$ cat src/rtl/wb_commit_unit_if.sv
// Writeback/commit stage bus: MEM-stage instruction, dmem response, register-file write port,
// and commit reporting.
interface wb_commit_unit_if #(
  parameter int unsigned XLEN    = 32,
  parameter int unsigned ORDER_W = 64
);
  localparam int unsigned AW = $clog2(XLEN / 8);

  logic                in_valid;
  logic                in_ready;
  logic                in_regf_we;
  logic [4:0]          in_rd_s;
  logic [1:0]          in_sel;
  logic [1:0]          in_ld_size;
  logic                in_ld_uns;
  logic [AW-1:0]       in_addr_lo;
  logic [XLEN-1:0]     in_u_imm;
  logic [XLEN-1:0]     in_alu_out;
  logic                in_br_en;
  logic                dmem_resp;
  logic [XLEN-1:0]     dmem_rdata;
  logic                regf_we;
  logic [4:0]          rd_sel;
  logic [XLEN-1:0]     rd_v;
  logic                commit_valid;
  logic [ORDER_W-1:0]  commit_order;
  logic                resp_ovf;

  // Pipeline / memory side drives the instruction and the load responses
  modport master (
    output in_valid, in_regf_we, in_rd_s, in_sel, in_ld_size, in_ld_uns, in_addr_lo,
           in_u_imm, in_alu_out, in_br_en, dmem_resp, dmem_rdata,
    input  in_ready, regf_we, rd_sel, rd_v, commit_valid, commit_order, resp_ovf
  );

  // Commit unit side
  modport slave (
    input  in_valid, in_regf_we, in_rd_s, in_sel, in_ld_size, in_ld_uns, in_addr_lo,
           in_u_imm, in_alu_out, in_br_en, dmem_resp, dmem_rdata,
    output in_ready, regf_we, rd_sel, rd_v, commit_valid, commit_order, resp_ovf
  );
endinterface

$ cat src/rtl/wb_commit_unit.sv
// Writeback/commit stage: one-entry instruction slot, rd value select with load alignment and
// extension, a small FIFO for early load responses, and a monotonic commit-order counter.
module wb_commit_unit #(
  parameter int unsigned XLEN       = 32,
  parameter int unsigned RESP_DEPTH = 2,
  parameter int unsigned ORDER_W    = 64
) (
  input logic             clk,
  input logic             rst,
  wb_commit_unit_if.slave bus
);
  localparam int unsigned AW = $clog2(XLEN / 8);
  localparam int unsigned PW = (RESP_DEPTH > 1) ? $clog2(RESP_DEPTH) : 1;
  localparam int unsigned CW = $clog2(RESP_DEPTH + 1);

  localparam logic [1:0] SelUimm = 2'd0;
  localparam logic [1:0] SelAlu  = 2'd1;
  localparam logic [1:0] SelBr   = 2'd2;
  localparam logic [1:0] SelLoad = 2'd3;

  typedef enum logic [1:0] {StEmpty, StReady, StWaitLd} slot_state_e;

  slot_state_e       r_state, w_state_d;
  logic              r_regf_we;
  logic [4:0]        r_rd_s;
  logic [1:0]        r_sel;
  logic [1:0]        r_ld_size;
  logic              r_ld_uns;
  logic [AW-1:0]     r_addr_lo;
  logic [XLEN-1:0]   r_u_imm;
  logic [XLEN-1:0]   r_alu_out;
  logic              r_br_en;

  logic [XLEN-1:0]   r_fifo [RESP_DEPTH];
  logic [PW-1:0]     r_rd_ptr, r_wr_ptr;
  logic [CW-1:0]     r_count, w_count_d;
  logic [ORDER_W-1:0] r_order;
  logic              r_ovf;

  logic w_slot_valid, w_is_load, w_fifo_ne, w_fifo_full, w_data_avail;
  logic w_commit, w_ready, w_accept, w_ld_commit, w_pop, w_use_live, w_push_req, w_push, w_drop;

  logic [XLEN-1:0] w_ld_word, w_lane, w_ld_val, w_rd_v;
  logic [1:0]      w_eff_size;
  logic [AW-1:0]   w_off;

  function automatic logic [PW-1:0] ptr_inc(input logic [PW-1:0] p);
    return (p == PW'(RESP_DEPTH - 1)) ? '0 : p + PW'(1);
  endfunction

  assign w_slot_valid = (r_state != StEmpty);
  assign w_is_load    = (r_sel == SelLoad);
  assign w_fifo_ne    = (r_count != '0);
  assign w_fifo_full  = (r_count == CW'(RESP_DEPTH));
  assign w_data_avail = w_fifo_ne | bus.dmem_resp;
  assign w_commit     = w_slot_valid & (~w_is_load | w_data_avail);
  assign w_ready      = ~w_slot_valid | w_commit;
  assign w_accept     = bus.in_valid & w_ready;

  // The FIFO head always has priority over a live response so response order is preserved
  assign w_ld_commit  = w_commit & w_is_load;
  assign w_pop        = w_ld_commit & w_fifo_ne;
  assign w_use_live   = w_ld_commit & ~w_fifo_ne;
  assign w_push_req   = bus.dmem_resp & ~w_use_live;
  assign w_push       = w_push_req & (~w_fifo_full | w_pop);
  assign w_drop       = w_push_req & w_fifo_full & ~w_pop;
  assign w_count_d    = r_count + CW'(w_push) - CW'(w_pop);

  // Slot next state: a load enters StReady only if its data will already be buffered
  always_comb begin
    w_state_d = r_state;
    if (w_accept) begin
      if (bus.in_sel != SelLoad)  w_state_d = StReady;
      else if (w_count_d != '0)   w_state_d = StReady;
      else                        w_state_d = StWaitLd;
    end else if (w_commit) begin
      w_state_d = StEmpty;
    end
  end

  // Slot state and captured instruction fields
  always_ff @(posedge clk or negedge rst) begin
    if (!rst) begin
      r_state    <= StEmpty;
      r_regf_we  <= 1'b0;
      r_rd_s     <= '0;
      r_sel      <= SelUimm;
      r_ld_size  <= '0;
      r_ld_uns   <= 1'b0;
      r_addr_lo  <= '0;
      r_u_imm    <= '0;
      r_alu_out  <= '0;
      r_br_en    <= 1'b0;
    end else begin
      r_state <= w_state_d;
      if (w_accept) begin
        r_regf_we  <= bus.in_regf_we;
        r_rd_s     <= bus.in_rd_s;
        r_sel      <= bus.in_sel;
        r_ld_size  <= bus.in_ld_size;
        r_ld_uns   <= bus.in_ld_uns;
        r_addr_lo  <= bus.in_addr_lo;
        r_u_imm    <= bus.in_u_imm;
        r_alu_out  <= bus.in_alu_out;
        r_br_en    <= bus.in_br_en;
      end
    end
  end

  // Load-response FIFO and sticky overflow flag
  always_ff @(posedge clk or negedge rst) begin
    if (!rst) begin
      for (int i = 0; i < int'(RESP_DEPTH); i++) r_fifo[i] <= '0;
      r_rd_ptr <= '0;
      r_wr_ptr <= '0;
      r_count  <= '0;
      r_ovf    <= 1'b0;
    end else begin
      if (w_push) begin
        r_fifo[r_wr_ptr] <= bus.dmem_rdata;
        r_wr_ptr         <= ptr_inc(r_wr_ptr);
      end
      if (w_pop) r_rd_ptr <= ptr_inc(r_rd_ptr);
      r_count <= w_count_d;
      if (w_drop) r_ovf <= 1'b1;
    end
  end

  // Commit-order counter, wraps naturally
  always_ff @(posedge clk or negedge rst) begin
    if (!rst)          r_order <= '0;
    else if (w_commit) r_order <= r_order + ORDER_W'(1);
  end

  // Load lane select and extension; doubleword on a 32-bit datapath degrades to word
  always_comb begin
    w_ld_word  = w_fifo_ne ? r_fifo[r_rd_ptr] : bus.dmem_rdata;
    w_eff_size = (r_ld_size == 2'd3 && XLEN == 32) ? 2'd2 : r_ld_size;
    case (w_eff_size)
      2'd0:    w_off = r_addr_lo;
      2'd1:    w_off = r_addr_lo & ~AW'(1);
      2'd2:    w_off = r_addr_lo & ~AW'(3);
      default: w_off = '0;
    endcase
    w_lane = w_ld_word >> {w_off, 3'b000};
    case (w_eff_size)
      2'd0:    w_ld_val = r_ld_uns ? XLEN'(w_lane[7:0])  : XLEN'($signed(w_lane[7:0]));
      2'd1:    w_ld_val = r_ld_uns ? XLEN'(w_lane[15:0]) : XLEN'($signed(w_lane[15:0]));
      2'd2:    w_ld_val = r_ld_uns ? XLEN'(w_lane[31:0]) : XLEN'($signed(w_lane[31:0]));
      default: w_ld_val = w_lane;
    endcase
  end

  // rd value select
  always_comb begin
    case (r_sel)
      SelUimm: w_rd_v = r_u_imm;
      SelAlu:  w_rd_v = r_alu_out;
      SelBr:   w_rd_v = XLEN'(r_br_en);
      default: w_rd_v = w_ld_val;
    endcase
  end

  assign bus.in_ready     = w_ready;
  assign bus.commit_valid = w_commit;
  assign bus.regf_we      = w_commit & r_regf_we & (r_rd_s != 5'd0);
  assign bus.rd_sel       = w_commit ? r_rd_s : 5'd0;
  assign bus.rd_v         = w_commit ? w_rd_v : '0;
  assign bus.commit_order = r_order;
  assign bus.resp_ovf     = r_ovf;

  a_no_ld_d_on_rv32: assert property (@(posedge clk) disable iff (!rst)
    !(XLEN == 32 && w_accept && bus.in_sel == SelLoad && bus.in_ld_size == 2'd3));

endmodule

$ cat src/flat_wrapper.sv
// flat-port wrapper written by rule: the top's interface ports become plain ports
module wb_commit_unit_flat 
#(
  parameter int unsigned XLEN       = 32,
  parameter int unsigned RESP_DEPTH = 2,
  parameter int unsigned ORDER_W    = 64
)
  (clk, rst, bus_in_valid, bus_in_regf_we, bus_in_rd_s, bus_in_sel, bus_in_ld_size, bus_in_ld_uns, bus_in_addr_lo, bus_in_u_imm, bus_in_alu_out, bus_in_br_en, bus_dmem_resp, bus_dmem_rdata, bus_in_ready, bus_regf_we, bus_rd_sel, bus_rd_v, bus_commit_valid, bus_commit_order, bus_resp_ovf);
  wb_commit_unit_if #(.XLEN(XLEN), .ORDER_W(ORDER_W)) bus_i ();
  input logic clk;
  input logic rst;
  input wire logic [$bits(bus_i.in_valid)-1:0] bus_in_valid;
  input wire logic [$bits(bus_i.in_regf_we)-1:0] bus_in_regf_we;
  input wire logic [$bits(bus_i.in_rd_s)-1:0] bus_in_rd_s;
  input wire logic [$bits(bus_i.in_sel)-1:0] bus_in_sel;
  input wire logic [$bits(bus_i.in_ld_size)-1:0] bus_in_ld_size;
  input wire logic [$bits(bus_i.in_ld_uns)-1:0] bus_in_ld_uns;
  input wire logic [$bits(bus_i.in_addr_lo)-1:0] bus_in_addr_lo;
  input wire logic [$bits(bus_i.in_u_imm)-1:0] bus_in_u_imm;
  input wire logic [$bits(bus_i.in_alu_out)-1:0] bus_in_alu_out;
  input wire logic [$bits(bus_i.in_br_en)-1:0] bus_in_br_en;
  input wire logic [$bits(bus_i.dmem_resp)-1:0] bus_dmem_resp;
  input wire logic [$bits(bus_i.dmem_rdata)-1:0] bus_dmem_rdata;
  output wire logic [$bits(bus_i.in_ready)-1:0] bus_in_ready;
  output wire logic [$bits(bus_i.regf_we)-1:0] bus_regf_we;
  output wire logic [$bits(bus_i.rd_sel)-1:0] bus_rd_sel;
  output wire logic [$bits(bus_i.rd_v)-1:0] bus_rd_v;
  output wire logic [$bits(bus_i.commit_valid)-1:0] bus_commit_valid;
  output wire logic [$bits(bus_i.commit_order)-1:0] bus_commit_order;
  output wire logic [$bits(bus_i.resp_ovf)-1:0] bus_resp_ovf;
  assign bus_i.in_valid = bus_in_valid;
  assign bus_i.in_regf_we = bus_in_regf_we;
  assign bus_i.in_rd_s = bus_in_rd_s;
  assign bus_i.in_sel = bus_in_sel;
  assign bus_i.in_ld_size = bus_in_ld_size;
  assign bus_i.in_ld_uns = bus_in_ld_uns;
  assign bus_i.in_addr_lo = bus_in_addr_lo;
  assign bus_i.in_u_imm = bus_in_u_imm;
  assign bus_i.in_alu_out = bus_in_alu_out;
  assign bus_i.in_br_en = bus_in_br_en;
  assign bus_i.dmem_resp = bus_dmem_resp;
  assign bus_i.dmem_rdata = bus_dmem_rdata;
  assign bus_in_ready = bus_i.in_ready;
  assign bus_regf_we = bus_i.regf_we;
  assign bus_rd_sel = bus_i.rd_sel;
  assign bus_rd_v = bus_i.rd_v;
  assign bus_commit_valid = bus_i.commit_valid;
  assign bus_commit_order = bus_i.commit_order;
  assign bus_resp_ovf = bus_i.resp_ovf;
  wb_commit_unit #(.XLEN(XLEN), .RESP_DEPTH(RESP_DEPTH), .ORDER_W(ORDER_W)) u_core (.clk(clk), .rst(rst), .bus(bus_i));
endmodule
$ cat config.mk
export PLATFORM = ihp-sg13g2
export DESIGN_NAME = wb_commit_unit_flat
export DESIGN_NICKNAME = d
export VERILOG_FILES = /design/src/rtl/wb_commit_unit_if.sv /design/src/rtl/wb_commit_unit.sv /design/src/flat_wrapper.sv
export SDC_FILE = /design/constraint.sdc
export NUM_CORES = 1
export LEC_CHECK = 0
export ABC_AREA = 1
export BUFFER_PORTS_ARGS = -buffer_cell sg13g2_buf_2
export CAP_MARGIN = 20
export CELL_PAD_IN_SITES_DETAIL_PLACEMENT = 0
export CELL_PAD_IN_SITES_GLOBAL_PLACEMENT = 1
export CORE_UTILIZATION = 45
export DETAILED_ROUTE_END_ITERATION = 16
export PLACE_DENSITY = 0.84
export REMOVE_ABC_BUFFERS = 1
export SYNTH_ARGS = -nofsm -noshare
export SYNTH_HDL_FRONTEND = slang
export SYNTH_SLANG_ARGS = --single-unit
$ cat constraint.sdc
create_clock -name clk -period 2.2 [get_ports clk]
set_input_delay 0.44 -clock clk [delete_from_list [all_inputs] [get_ports clk]]
set_output_delay 0.44 -clock clk [all_outputs]
set_load 0.05 [all_outputs]
==> results of run 1 <==
==> synthesized netlist by cell type (14+ instances only) <==
cell type | count | area [µm²]
buf_1 | 54 | 392
a21o_1 | 24 | 305
nand3_1 | 32 | 290
mux2_1 | 70 | 1270
xor2_1 | 14 | 203
a21oi_1 | 79 | 717
nor2_1 | 48 | 348
inv_1 | 93 | 506
xnor2_1 | 37 | 537
nand2_1 | 185 | 1340
a22oi_1 | 70 | 759
o21ai_1 | 84 | 762
dfrbpq_1 | 213 | 10400
==> timing repair <==
action | in CTS | in global routing
setup buffers | 9 | 16
endpoints found under the setup margin | 38 | 38
pin swaps | 9 | 21
gates resized for setup | 97 | 41
hold buffers | 0 | 0
==> tightest hold or removal path: cells and delay by family, from the launching register on <==
family	cells	cell delay (ns)
flops	1	0.17
compound gates	1	0.04
buf+inv	1	0.03
==> state kept, by name (all words and copies together) (netlist names), 2 cells and up <==
register	flops
u_core.bus.commit_order	64
u_core.r_u_imm	32
u_core.r_state	2
u_core.r_ld_size	2
u_core.r_count	2
u_core.r_sel	2
u_core.r_fifo	64
u_core.r_rd_s	5
u_core.r_alu_out	32
u_core.r_addr_lo	2
==> per-stage QoR <==
| stage | utilization, % | cell area, µm² | total power, mW |
|---|---|---|---|
| floorplan | - | 18500 | 8.43 |
| global placement | 53.2 | 21800 | 9.65 |
| detailed placement | 53.2 | 21800 | 9.72 |
| CTS | 58.1 | 23900 | 13.2 |
| global route | 58.9 | 24200 | 13.9 |
| finish | 58.9 | 24200 | 13.3 |
==> path summary, 6_finish.rpt <==
| kind | start | cells after the start | slack [ns] | endpoint |
|---|---|---|---|---|
| worst max-delay path | u_core.r_count[0]$_DFF_PN0_ | 14 | -0.03 | bus_rd_v[26] |
| worst min-delay path | u_core.bus.resp_ovf$_DFFE_PN0P_ | 2 | 0.28 | u_core.bus.resp_ovf$_DFFE_PN0P_ |
| worst max register to register | u_core.r_count[0]$_DFF_PN0_ | 18 | 0.20 | u_core.bus.commit_order[22]$_DFFE_PN0P_ |
| worst min register to register | u_core.bus.resp_ovf$_DFFE_PN0P_ | 2 | 0.28 | u_core.bus.resp_ovf$_DFFE_PN0P_ |
| max in group asynchronous | rst | 4 | 1.13 | u_core.r_alu_out[18]$_DFFE_PN0P_ |
| min in group asynchronous | rst | 1 | 0.38 | u_core.bus.commit_order[58]$_DFFE_PN0P_ |
==> logic make-up (layout without fill, tap and decap cells) <==
family | Yosys count | in the layout | synth area share [%]
buf+inv | 158 | 543 | 5.50
mux | 70 | 70 | 6.69
simple gates | 350 | 350 | 15.4
flops | 213 | 213 | 55.0
xor+xnor | 51 | 51 | 3.90
compound gates | 259 | 259 | 13.6
==> where the power goes <==
group / internal [mW] / switching [mW]
logic: 1.47 / 2.15
clock network: 2.04 / 1.12
registers: 6.27 / 0.305
==> routing by layer <==
| metal | vias up | global-route usage (%) | routed length, µm | share of wire, % |
|---|---|---|---|---|
| Metal5 | - | 0 | 0 | 0 |
| Metal4 | 0 | 0.0378 | 848 | 1.9 |
| Metal3 | 148 | 16.0 | 19600 | 44 |
| Metal2 | 4081 | 25.2 | 24100 | 54 |
| Metal1 | 4658 | - | - | - |
==> final cells by class <==
type | count | area [µm²] | share of cell area [%]
clock buffer | 34 | 1410 | 5.84
inverter | 96 | 537 | 2.22
multi-input combinational | 730 | 7670 | 31.7
sequential | 213 | 10400 | 43.2
timing repair buffer | 413 | 4130 | 17.1
==> flow_summary.yaml, run 1 <==
timing:
  tns_ns: -0.158
  min_period_ns: 2.23
  drv_fanout: 0
  slew_viol_final: 0
  worstMarginPinSlew_ns: 0.427
  rsz0062_at_grt: "true"
  fmax_mhz: 449
  final_hold_viol_count: 0
  fin_ws_ns: -0.0282
  fin_crit_sh_pct: 101
  whs_ns: 0.280
  fin_skew_ns: 0.00804
  timing.slew.headroom_pct: 83.0
  setup-violations-final: 11
setup_path:
  cp_num_buf_inv: 5
  crit_arrival_ns: 1.79
  cp-end-kind: "primary output"
  worstPathCellList: "inv_2 > nand2_2 > buf_1 > buf_8 > nand3_1 > nand2_1 > nor2b_1 > nor4_2 > nand3_1 > and2_2 > buf_4 > a21o_1 > a21oi_2 > buf_8"
  cp.required_ns: 1.76
  cp-start-kind: "flop"
  critPathMaxFanout: 8
  cpLargestDelayFamily: "simple AND/OR/NAND/NOR gates"
  cp_slowest_cell: "dfrbpq_1"
  max_stage_delay_ns: 0.18
  critPathKind: "flop to primary output"
logic_synthesis:
  seq_area_frac_synth_pct: 55.0
  syn_area_per_cell_um2: 17.2
  netlist_area_um2: 19000
  yosys_warnings: 1
  syn_inst: 1101
  ys_ff_latch: 213
  synth_flop_cell: "dfrbpq_1"
  synth.distinct_cells: 32
floorplanning:
  die_width_um: 240
  dieArea_um2: 57800
  start_util_pct: 46.2
  fp-row-count: 53
  ios: 219
  core_um2: 41100
  die_h_um: 240
  taps: 0
clock_tree:
  cts-root-buf: "buf_8"
  htreeDepth: 2
  cts_tree: "done"
  clk_path_buf_depth: 3
  clkSlewWorstSetupHoldPaths_ns: 0.03
  numCtsBuffers: 32
  clk_latency_ns: 0.31
  numClockSinks: 213
layout:
  syn_to_final_growth_pct: 27.4
  final_cells: 1486
  final_common_cell: "buf_2"
  nets: 1600
  n_antenna_cell: 0
  drive_above_1_share_pct: 25.8
  final_cell_mix: "buf_2 (221), dfrbpq_1 (211), nand2_1 (180)"
  fillCellCount: 2143
place:
  pre_cts_slack_ns: 0.0214
  dpl.cell_count: 1427
  io_buffers: 218
  place_congestion: 0.583
  dpl.hpwl_mm: 36.2
outcome:
  status: "finished with violations"
  violations: "negative setup slack"
route:
  routedWlPerCell_um: 30.0
  drt-total-wl_mm: 44.6
  vias: 8887
  firstDrtPassIters: 5
  avgViaCountPerCell: 5.98
  postRouteAntennaNets: 0
  remaining_drc_errors: 0
  drt_iter0_drc: 502
power:
  power_density_nw_per_um2: 552
  vdd_drop_max_uv: 7880
  p_leak_nw: 1230
global_routing:
  antenna_found_initial: 0
  grt_pass1_wl_mm: 67.4
  grt.total_usage_pct: 10.1
  overflow: 0
  first_global_vias: 9388
  grt_max_degree: 9
job:
  maxCapViolCount: 0
hold_path:
  hp-class: "flop to flop"
(Power assumes the default switching activity.)
==> run 2: changes to the inputs <==
CORE_MARGIN = 20   (was unset)
CORE_UTILIZATION = 40   (was 45)
PLACE_DENSITY = 0.79   (was 0.84)
SLEW_MARGIN = 0   (was unset)
clock period = 1.8 ns   (was 2.2 ns; I/O delays follow)
==> flow_summary.yaml, run 2 (synthesis gave the netlist of run 1 again) <==
outcome:
  status: "finished with violations"
  violations: "negative setup slack"
setup_path:
  regToRegEndpoint: "u_core.bus.commit_order[61]$_DFFE_PN0P_"
  critPathMaxFanout: 8
  crit_arrival_ns: 1.75
  r2r_cells: 17
  cp-end-kind: "primary output"
  cp.required_ns: 1.44
  critPathKind: "flop to primary output"
  r2r_slack_ns: -0.16
  regToRegStartpoint: "u_core.r_count[1]$_DFF_PN0_"
  cp-start-kind: "flop"
power:
  vdd_drop_max_uv: 17300
  p_leak_nw: 1460
  p_switching_mw: 4.48
  clkPwrFrac_pct: 22.5
  power_density_nw_per_um2: 660
  internal_power_mw: 12.6
  p_sw_share_pct: 26.2
  p_comb_share_pct: 30.5
  seqPwrFrac_pct: 46.9
floorplanning:
  dieArea_um2: 66500
  core_um2: 46000
  fp-row-count: 56
  die_h_um: 258
  start_util_pct: 41.2
  die_width_um: 258
  taps: 0
  ios: 219
route:
  remaining_drc_errors: 0
  route.metal3.wl_mm: 21.5
  postRouteAntennaNets: 0
  route.metal4.wl_mm: 1.03
  drt-total-wl_mm: 46.6
  drt_iter0_drc: 319
  routedWlPerCell_um: 29.3
  wl_metal2_mm: 24.0
  avgViaCountPerCell: 5.78
  firstDrtPassIters: 4
  vias: 9167
global_routing:
  antenna_found_initial: 0
  grt_max_degree: 9
  first_global_vias: 9892
  overflow: 0
  grt.total_usage_pct: 9.04
  grt_pass1_wl_mm: 69.6
place:
  dpl.cell_count: 1492
  dpl.hpwl_mm: 37.0
  place_congestion: 0.584
  io_buffers: 218
  pre_cts_slack_ns: -0.261
layout:
  regArea_um2: 10400
  n_antenna_cell: 0
  nets: 1701
  final_common_cell: "buf_2"
  final_core_util_pct: 56.2
  fillCellCount: 2486
  syn_to_final_growth_pct: 36.4
  final_cell_mix: "buf_2 (234), dfrbpq_1 (210), buf_1 (186)"
  drive_above_1_share_pct: 30.2
  multi_input_area_um2: 7880
  final_cells: 1587
timing:
  fin_skew_ns: 0.0114
  tns_ns: -9.48
  fin_crit_sh_pct: 117
  whs_ns: 0.241
  final_hold_viol_count: 0
  min_period_ns: 2.11
  fmax_mhz: 473
  slew_viol_final: 0
  drv_fanout: 0
  setup-violations-final: 57
  timing.slew.headroom_pct: 90.0
  worstMarginPinSlew_ns: 0.250
  fin_ws_ns: -0.313
  rsz0062_at_grt: "true"
clock_tree:
  clkSlewWorstSetupHoldPaths_ns: 0.03
  clk_path_buf_depth: 3
  cts_tree: "done"
  numCtsBuffers: 32
  numClockSinks: 213
  clk_latency_ns: 0.30
  cts-root-buf: "buf_8"
  htreeDepth: 2
hold_path:
  worstHoldPathCells: 3
  hp-class: "input pin to flop"
  min-delay-start: "bus_in_regf_we"
  worst_hold_path.endpoint: "u_core.r_regf_we$_DFFE_PN0P_"
job:
  maxCapViolCount: 0
-- run 2: stage by stage --
step | cell area, µm² | power [mW]
floorplan | 18500 | 10.3
global placement | 22500 | 12.0
detailed placement | 22500 | 12.0
CTS | 25400 | 16.7
global route | 25900 | 17.8
finish | 25900 | 17.1
-- run 2: power groups by stage --
| stage | clock network [mW] | logic [mW] | registers (mW) |
|---|---|---|---|
| after floorplan | 0 | 2.18 | 8.12 |
| after global placement | 0 | 3.94 | 8.04 |
| after detailed placement | 0 | 3.99 | 8.05 |
| after CTS | 3.88 | 4.82 | 8.02 |
| after global routing | 4.05 | 5.67 | 8.09 |
| final | 3.85 | 5.22 | 8.03 |
-- run 2: layer usage --
metal   global-route usage, %  vias to the layer above  part of all wire, %
Metal4                  0.184                        0                  2.2
Metal3                   15.1                      154                   46
Metal5                      0                        -                    0
Metal1                      -                     4866                    -
Metal2                   21.5                     4147                   52
-- run 2: cell type report --
type | instances | share of cell area (%)
Timing Repair Buffer | 514 | 21.7
Multi-Input combinational cell | 730 | 30.4
Clock buffer | 34 | 5.45
Inverter | 96 | 2.12
Sequential cell | 213 | 40.3
-- run 2: how the worst max path moves through the flow --
stage                                           start                           to  slack (ns)  cells past startpoint
after global placement             bus_dmem_rdata[15]                  bus_rd_v[9]       -0.19                     10
after global routing      u_core.r_rd_ptr$_DFFE_PN0P_                 bus_rd_v[21]       -0.45                     13
after detailed placement  u_core.r_count[1]$_DFF_PN0_                 bus_rd_v[11]       -0.26                     16
after CTS                 u_core.r_count[1]$_DFF_PN0_                 bus_rd_v[16]       -0.32                     14
final                     u_core.r_count[1]$_DFF_PN0_                 bus_rd_v[13]       -0.31                     12
after floorplan           u_core.r_sel[1]$_DFFE_PN0P_  u_core.r_sel[0]$_DFFE_PN0P_       -1.13                      5
-- run 2: worst max-delay path, stage by stage, from the launching register on --
cell and delay, ns:
dfrbpq_1 0.18, inv_2 0.03, nand2_2 0.07, inv_4 0.06, a21oi_2 0.04, a22oi_1 0.11
nor2_1 0.07, nor4_2 0.18, nand3_1 0.13, buf_2 0.15, a21o_1 0.13, a21oi_1 0.13
buf_4 0.18
-- run 2: repair_timing --
item	CTS	global route
endpoints found under the setup margin	58	149
hold buffers	0	0
gates resized for setup	176	76
setup buffers	48	23
pin swaps	32	28
==> run 3: changes to the inputs <==
PLACE_DENSITY = 0.74   (was 0.79)
==> flow_summary.yaml, run 3 (synthesis gave the netlist of run 1 again) <==
place:
  dpl.hpwl_mm: 37.7
  pre_cts_slack_ns: -0.216
  place_congestion: 0.566
  io_buffers: 218
clock_tree:
  clk_latency_ns: 0.30
  clkSlewWorstSetupHoldPaths_ns: 0.03
  cts_tree: "done"
  htreeDepth: 2
  numCtsBuffers: 32
  hold_buffers: 0
  cts-root-buf: "buf_8"
  numClockSinks: 213
  clk_path_buf_depth: 3
floorplanning:
  die_h_um: 258
  fp-row-count: 56
  start_util_pct: 41.2
  die_width_um: 258
  dieArea_um2: 66500
  ios: 219
  core_um2: 46000
  taps: 0
hold_path:
  worst_hold_path.endpoint: "u_core.r_regf_we$_DFFE_PN0P_"
  min-delay-start: "bus_in_regf_we"
  hp-class: "input pin to flop"
  worstHoldPathCells: 3
route:
  routedWlPerCell_um: 30.0
  firstDrtPassIters: 4
  drt-total-wl_mm: 46.8
  vias: 9055
  remaining_drc_errors: 0
  drt_iter0_drc: 388
  postRouteAntennaNets: 0
  avgViaCountPerCell: 5.81
layout:
  fillCellCount: 2548
  n_antenna_cell: 0
  multi_input_area_um2: 7790
  final_cell_mix: "buf_2 (229), dfrbpq_1 (212), buf_1 (182)"
  final_common_cell: "buf_2"
  regArea_um2: 10400
  nets: 1673
  syn_to_final_growth_pct: 32.9
  drive_above_1_share_pct: 27.9
timing:
  timing.slew.headroom_pct: 90.3
  fin_crit_sh_pct: 120
  tns_ns: -9.87
  min_period_ns: 2.16
  fmax_mhz: 463
  drv_fanout: 0
  fin_ws_ns: -0.359
  fin_skew_ns: 0.00495
  slew_viol_final: 0
  final_hold_viol_count: 0
  rsz0062_at_grt: "true"
  worstMarginPinSlew_ns: 0.244
  setup-violations-final: 43
outcome:
  status: "finished with violations"
  violations: "negative setup slack"
setup_path:
  regToRegEndpoint: "u_core.bus.commit_order[11]$_DFFE_PN0P_"
  regToRegStartpoint: "u_core.r_count[1]$_DFF_PN0_"
  max_stage_delay_ns: 0.19
  cp.required_ns: 1.44
  cp-start-kind: "flop"
  worstPathCellList: "inv_2 > nand2_2 > inv_4 > buf_1 > a22oi_1 > buf_1 > nand2_1 > a22oi_1 > nand4_1 > and2_2 > buf_8 > o21ai_1 > nand2_1 > a21oi_2 > buf_8"
  r2r_slack_ns: -0.10
  r2r_cells: 22
  cpLargestDelayFamily: "buffers and inverters"
  critPathKind: "flop to primary output"
  critPathMaxFanout: 7
  cp_slowest_cell: "dfrbpq_1"
  crit_arrival_ns: 1.80
  cp_num_buf_inv: 6
  cp-end-kind: "primary output"
global_routing:
  grt_max_degree: 9
  overflow: 0
  first_global_vias: 9667
  grt.total_usage_pct: 9.08
  antenna_found_initial: 0
  grt_pass1_wl_mm: 69.5
power:
  vdd_drop_max_uv: 8540
  p_leak_nw: 1480
  power_density_nw_per_um2: 664
job:
  maxCapViolCount: 0
## run 3: cell count changes in the layout (fill, tap and decap cells not counted), moves of 4 or more
cell / change
a21oi_2: -5
buf_16: -4
buf_4: -5
buf_8: -10
buf_2: -5
nand2_1: +6
buf_1: -4
nand2_2: -6
a21oi_1: +5
## run 3: worst max path at each step
stage	start	to	cells after the start
floorplan	u_core.r_sel[1]$_DFFE_PN0P_	u_core.r_sel[0]$_DFFE_PN0P_	5
global placement	bus_dmem_rdata[23]	bus_rd_v[23]	12
detailed placement	u_core.r_count[1]$_DFF_PN0_	bus_rd_v[23]	14
CTS	u_core.r_count[1]$_DFF_PN0_	bus_rd_v[30]	15
global route	u_core.r_count[1]$_DFF_PN0_	bus_rd_v[29]	15
finish	u_core.r_count[1]$_DFF_PN0_	bus_rd_v[25]	15
## run 3: power by group
group,total [mW],internal [mW],switching (mW)
logic,4.85,2.15,2.70
clock network,3.86,2.49,1.37
registers,8.03,7.66,0.370
total,16.7,12.3,4.44
## run 3: through the flow
stage / hold slack [ns] / cells / instance area [µm²] / power [mW] / util, %
finish: 0.242 / 1559 / 25200 / 16.7 / 54.8
global route: 0.214 / 1559 / 25200 / 17.4 / 54.8
CTS: 0.219 / 1556 / 24800 / 16.5 / 53.9
detailed placement: 0.282 / 1489 / 22400 / 12.0 / 48.6
global placement: 0.275 / 1489 / 22400 / 12.0 / 48.6
floorplan: 0.266 / 1039 / 18500 / 10.3 / -
## run 3: repair_timing
item	in CTS	in global routing
gates resized for setup	137	72
setup buffers	34	5
pin swaps	13	13
endpoints found under the setup margin	88	115
## run 3: cell type report
type                       count  area share [%]
sequential                   213            41.4
multi-input combinational    730            30.9
timing repair buffer         486            20.0
clock buffer                  34            5.60
inverter                      96            2.17
## run 3: worst register-to-register path, stage delays in order, from the launching register on
cell	delay [ns]
dfrbpq_1	0.19
inv_2	0.03
nand2_2	0.05
buf_1	0.10
buf_8	0.09
nor3_2	0.04
nor2_2	0.06
buf_2	0.09
nand3_1	0.09
buf_1	0.09
nor2_1	0.08
nand3_1	0.12
buf_1	0.09
buf_1	0.07
buf_1	0.07
buf_1	0.07
buf_1	0.07
buf_1	0.07
buf_1	0.06
buf_1	0.06
buf_1	0.06
buf_1	0.07
xnor2_1	0.08
## run 3: routing by layer
metal   up-vias  routed length [µm]  GRT usage (%)  share of wire, %
Metal1     4808                   -              -                 -
Metal2     4115               24600           22.0                52
Metal3      132               21300           15.0                45
Metal4        0                 951         0.0460               2.0
Metal5        -                   0              0                 0
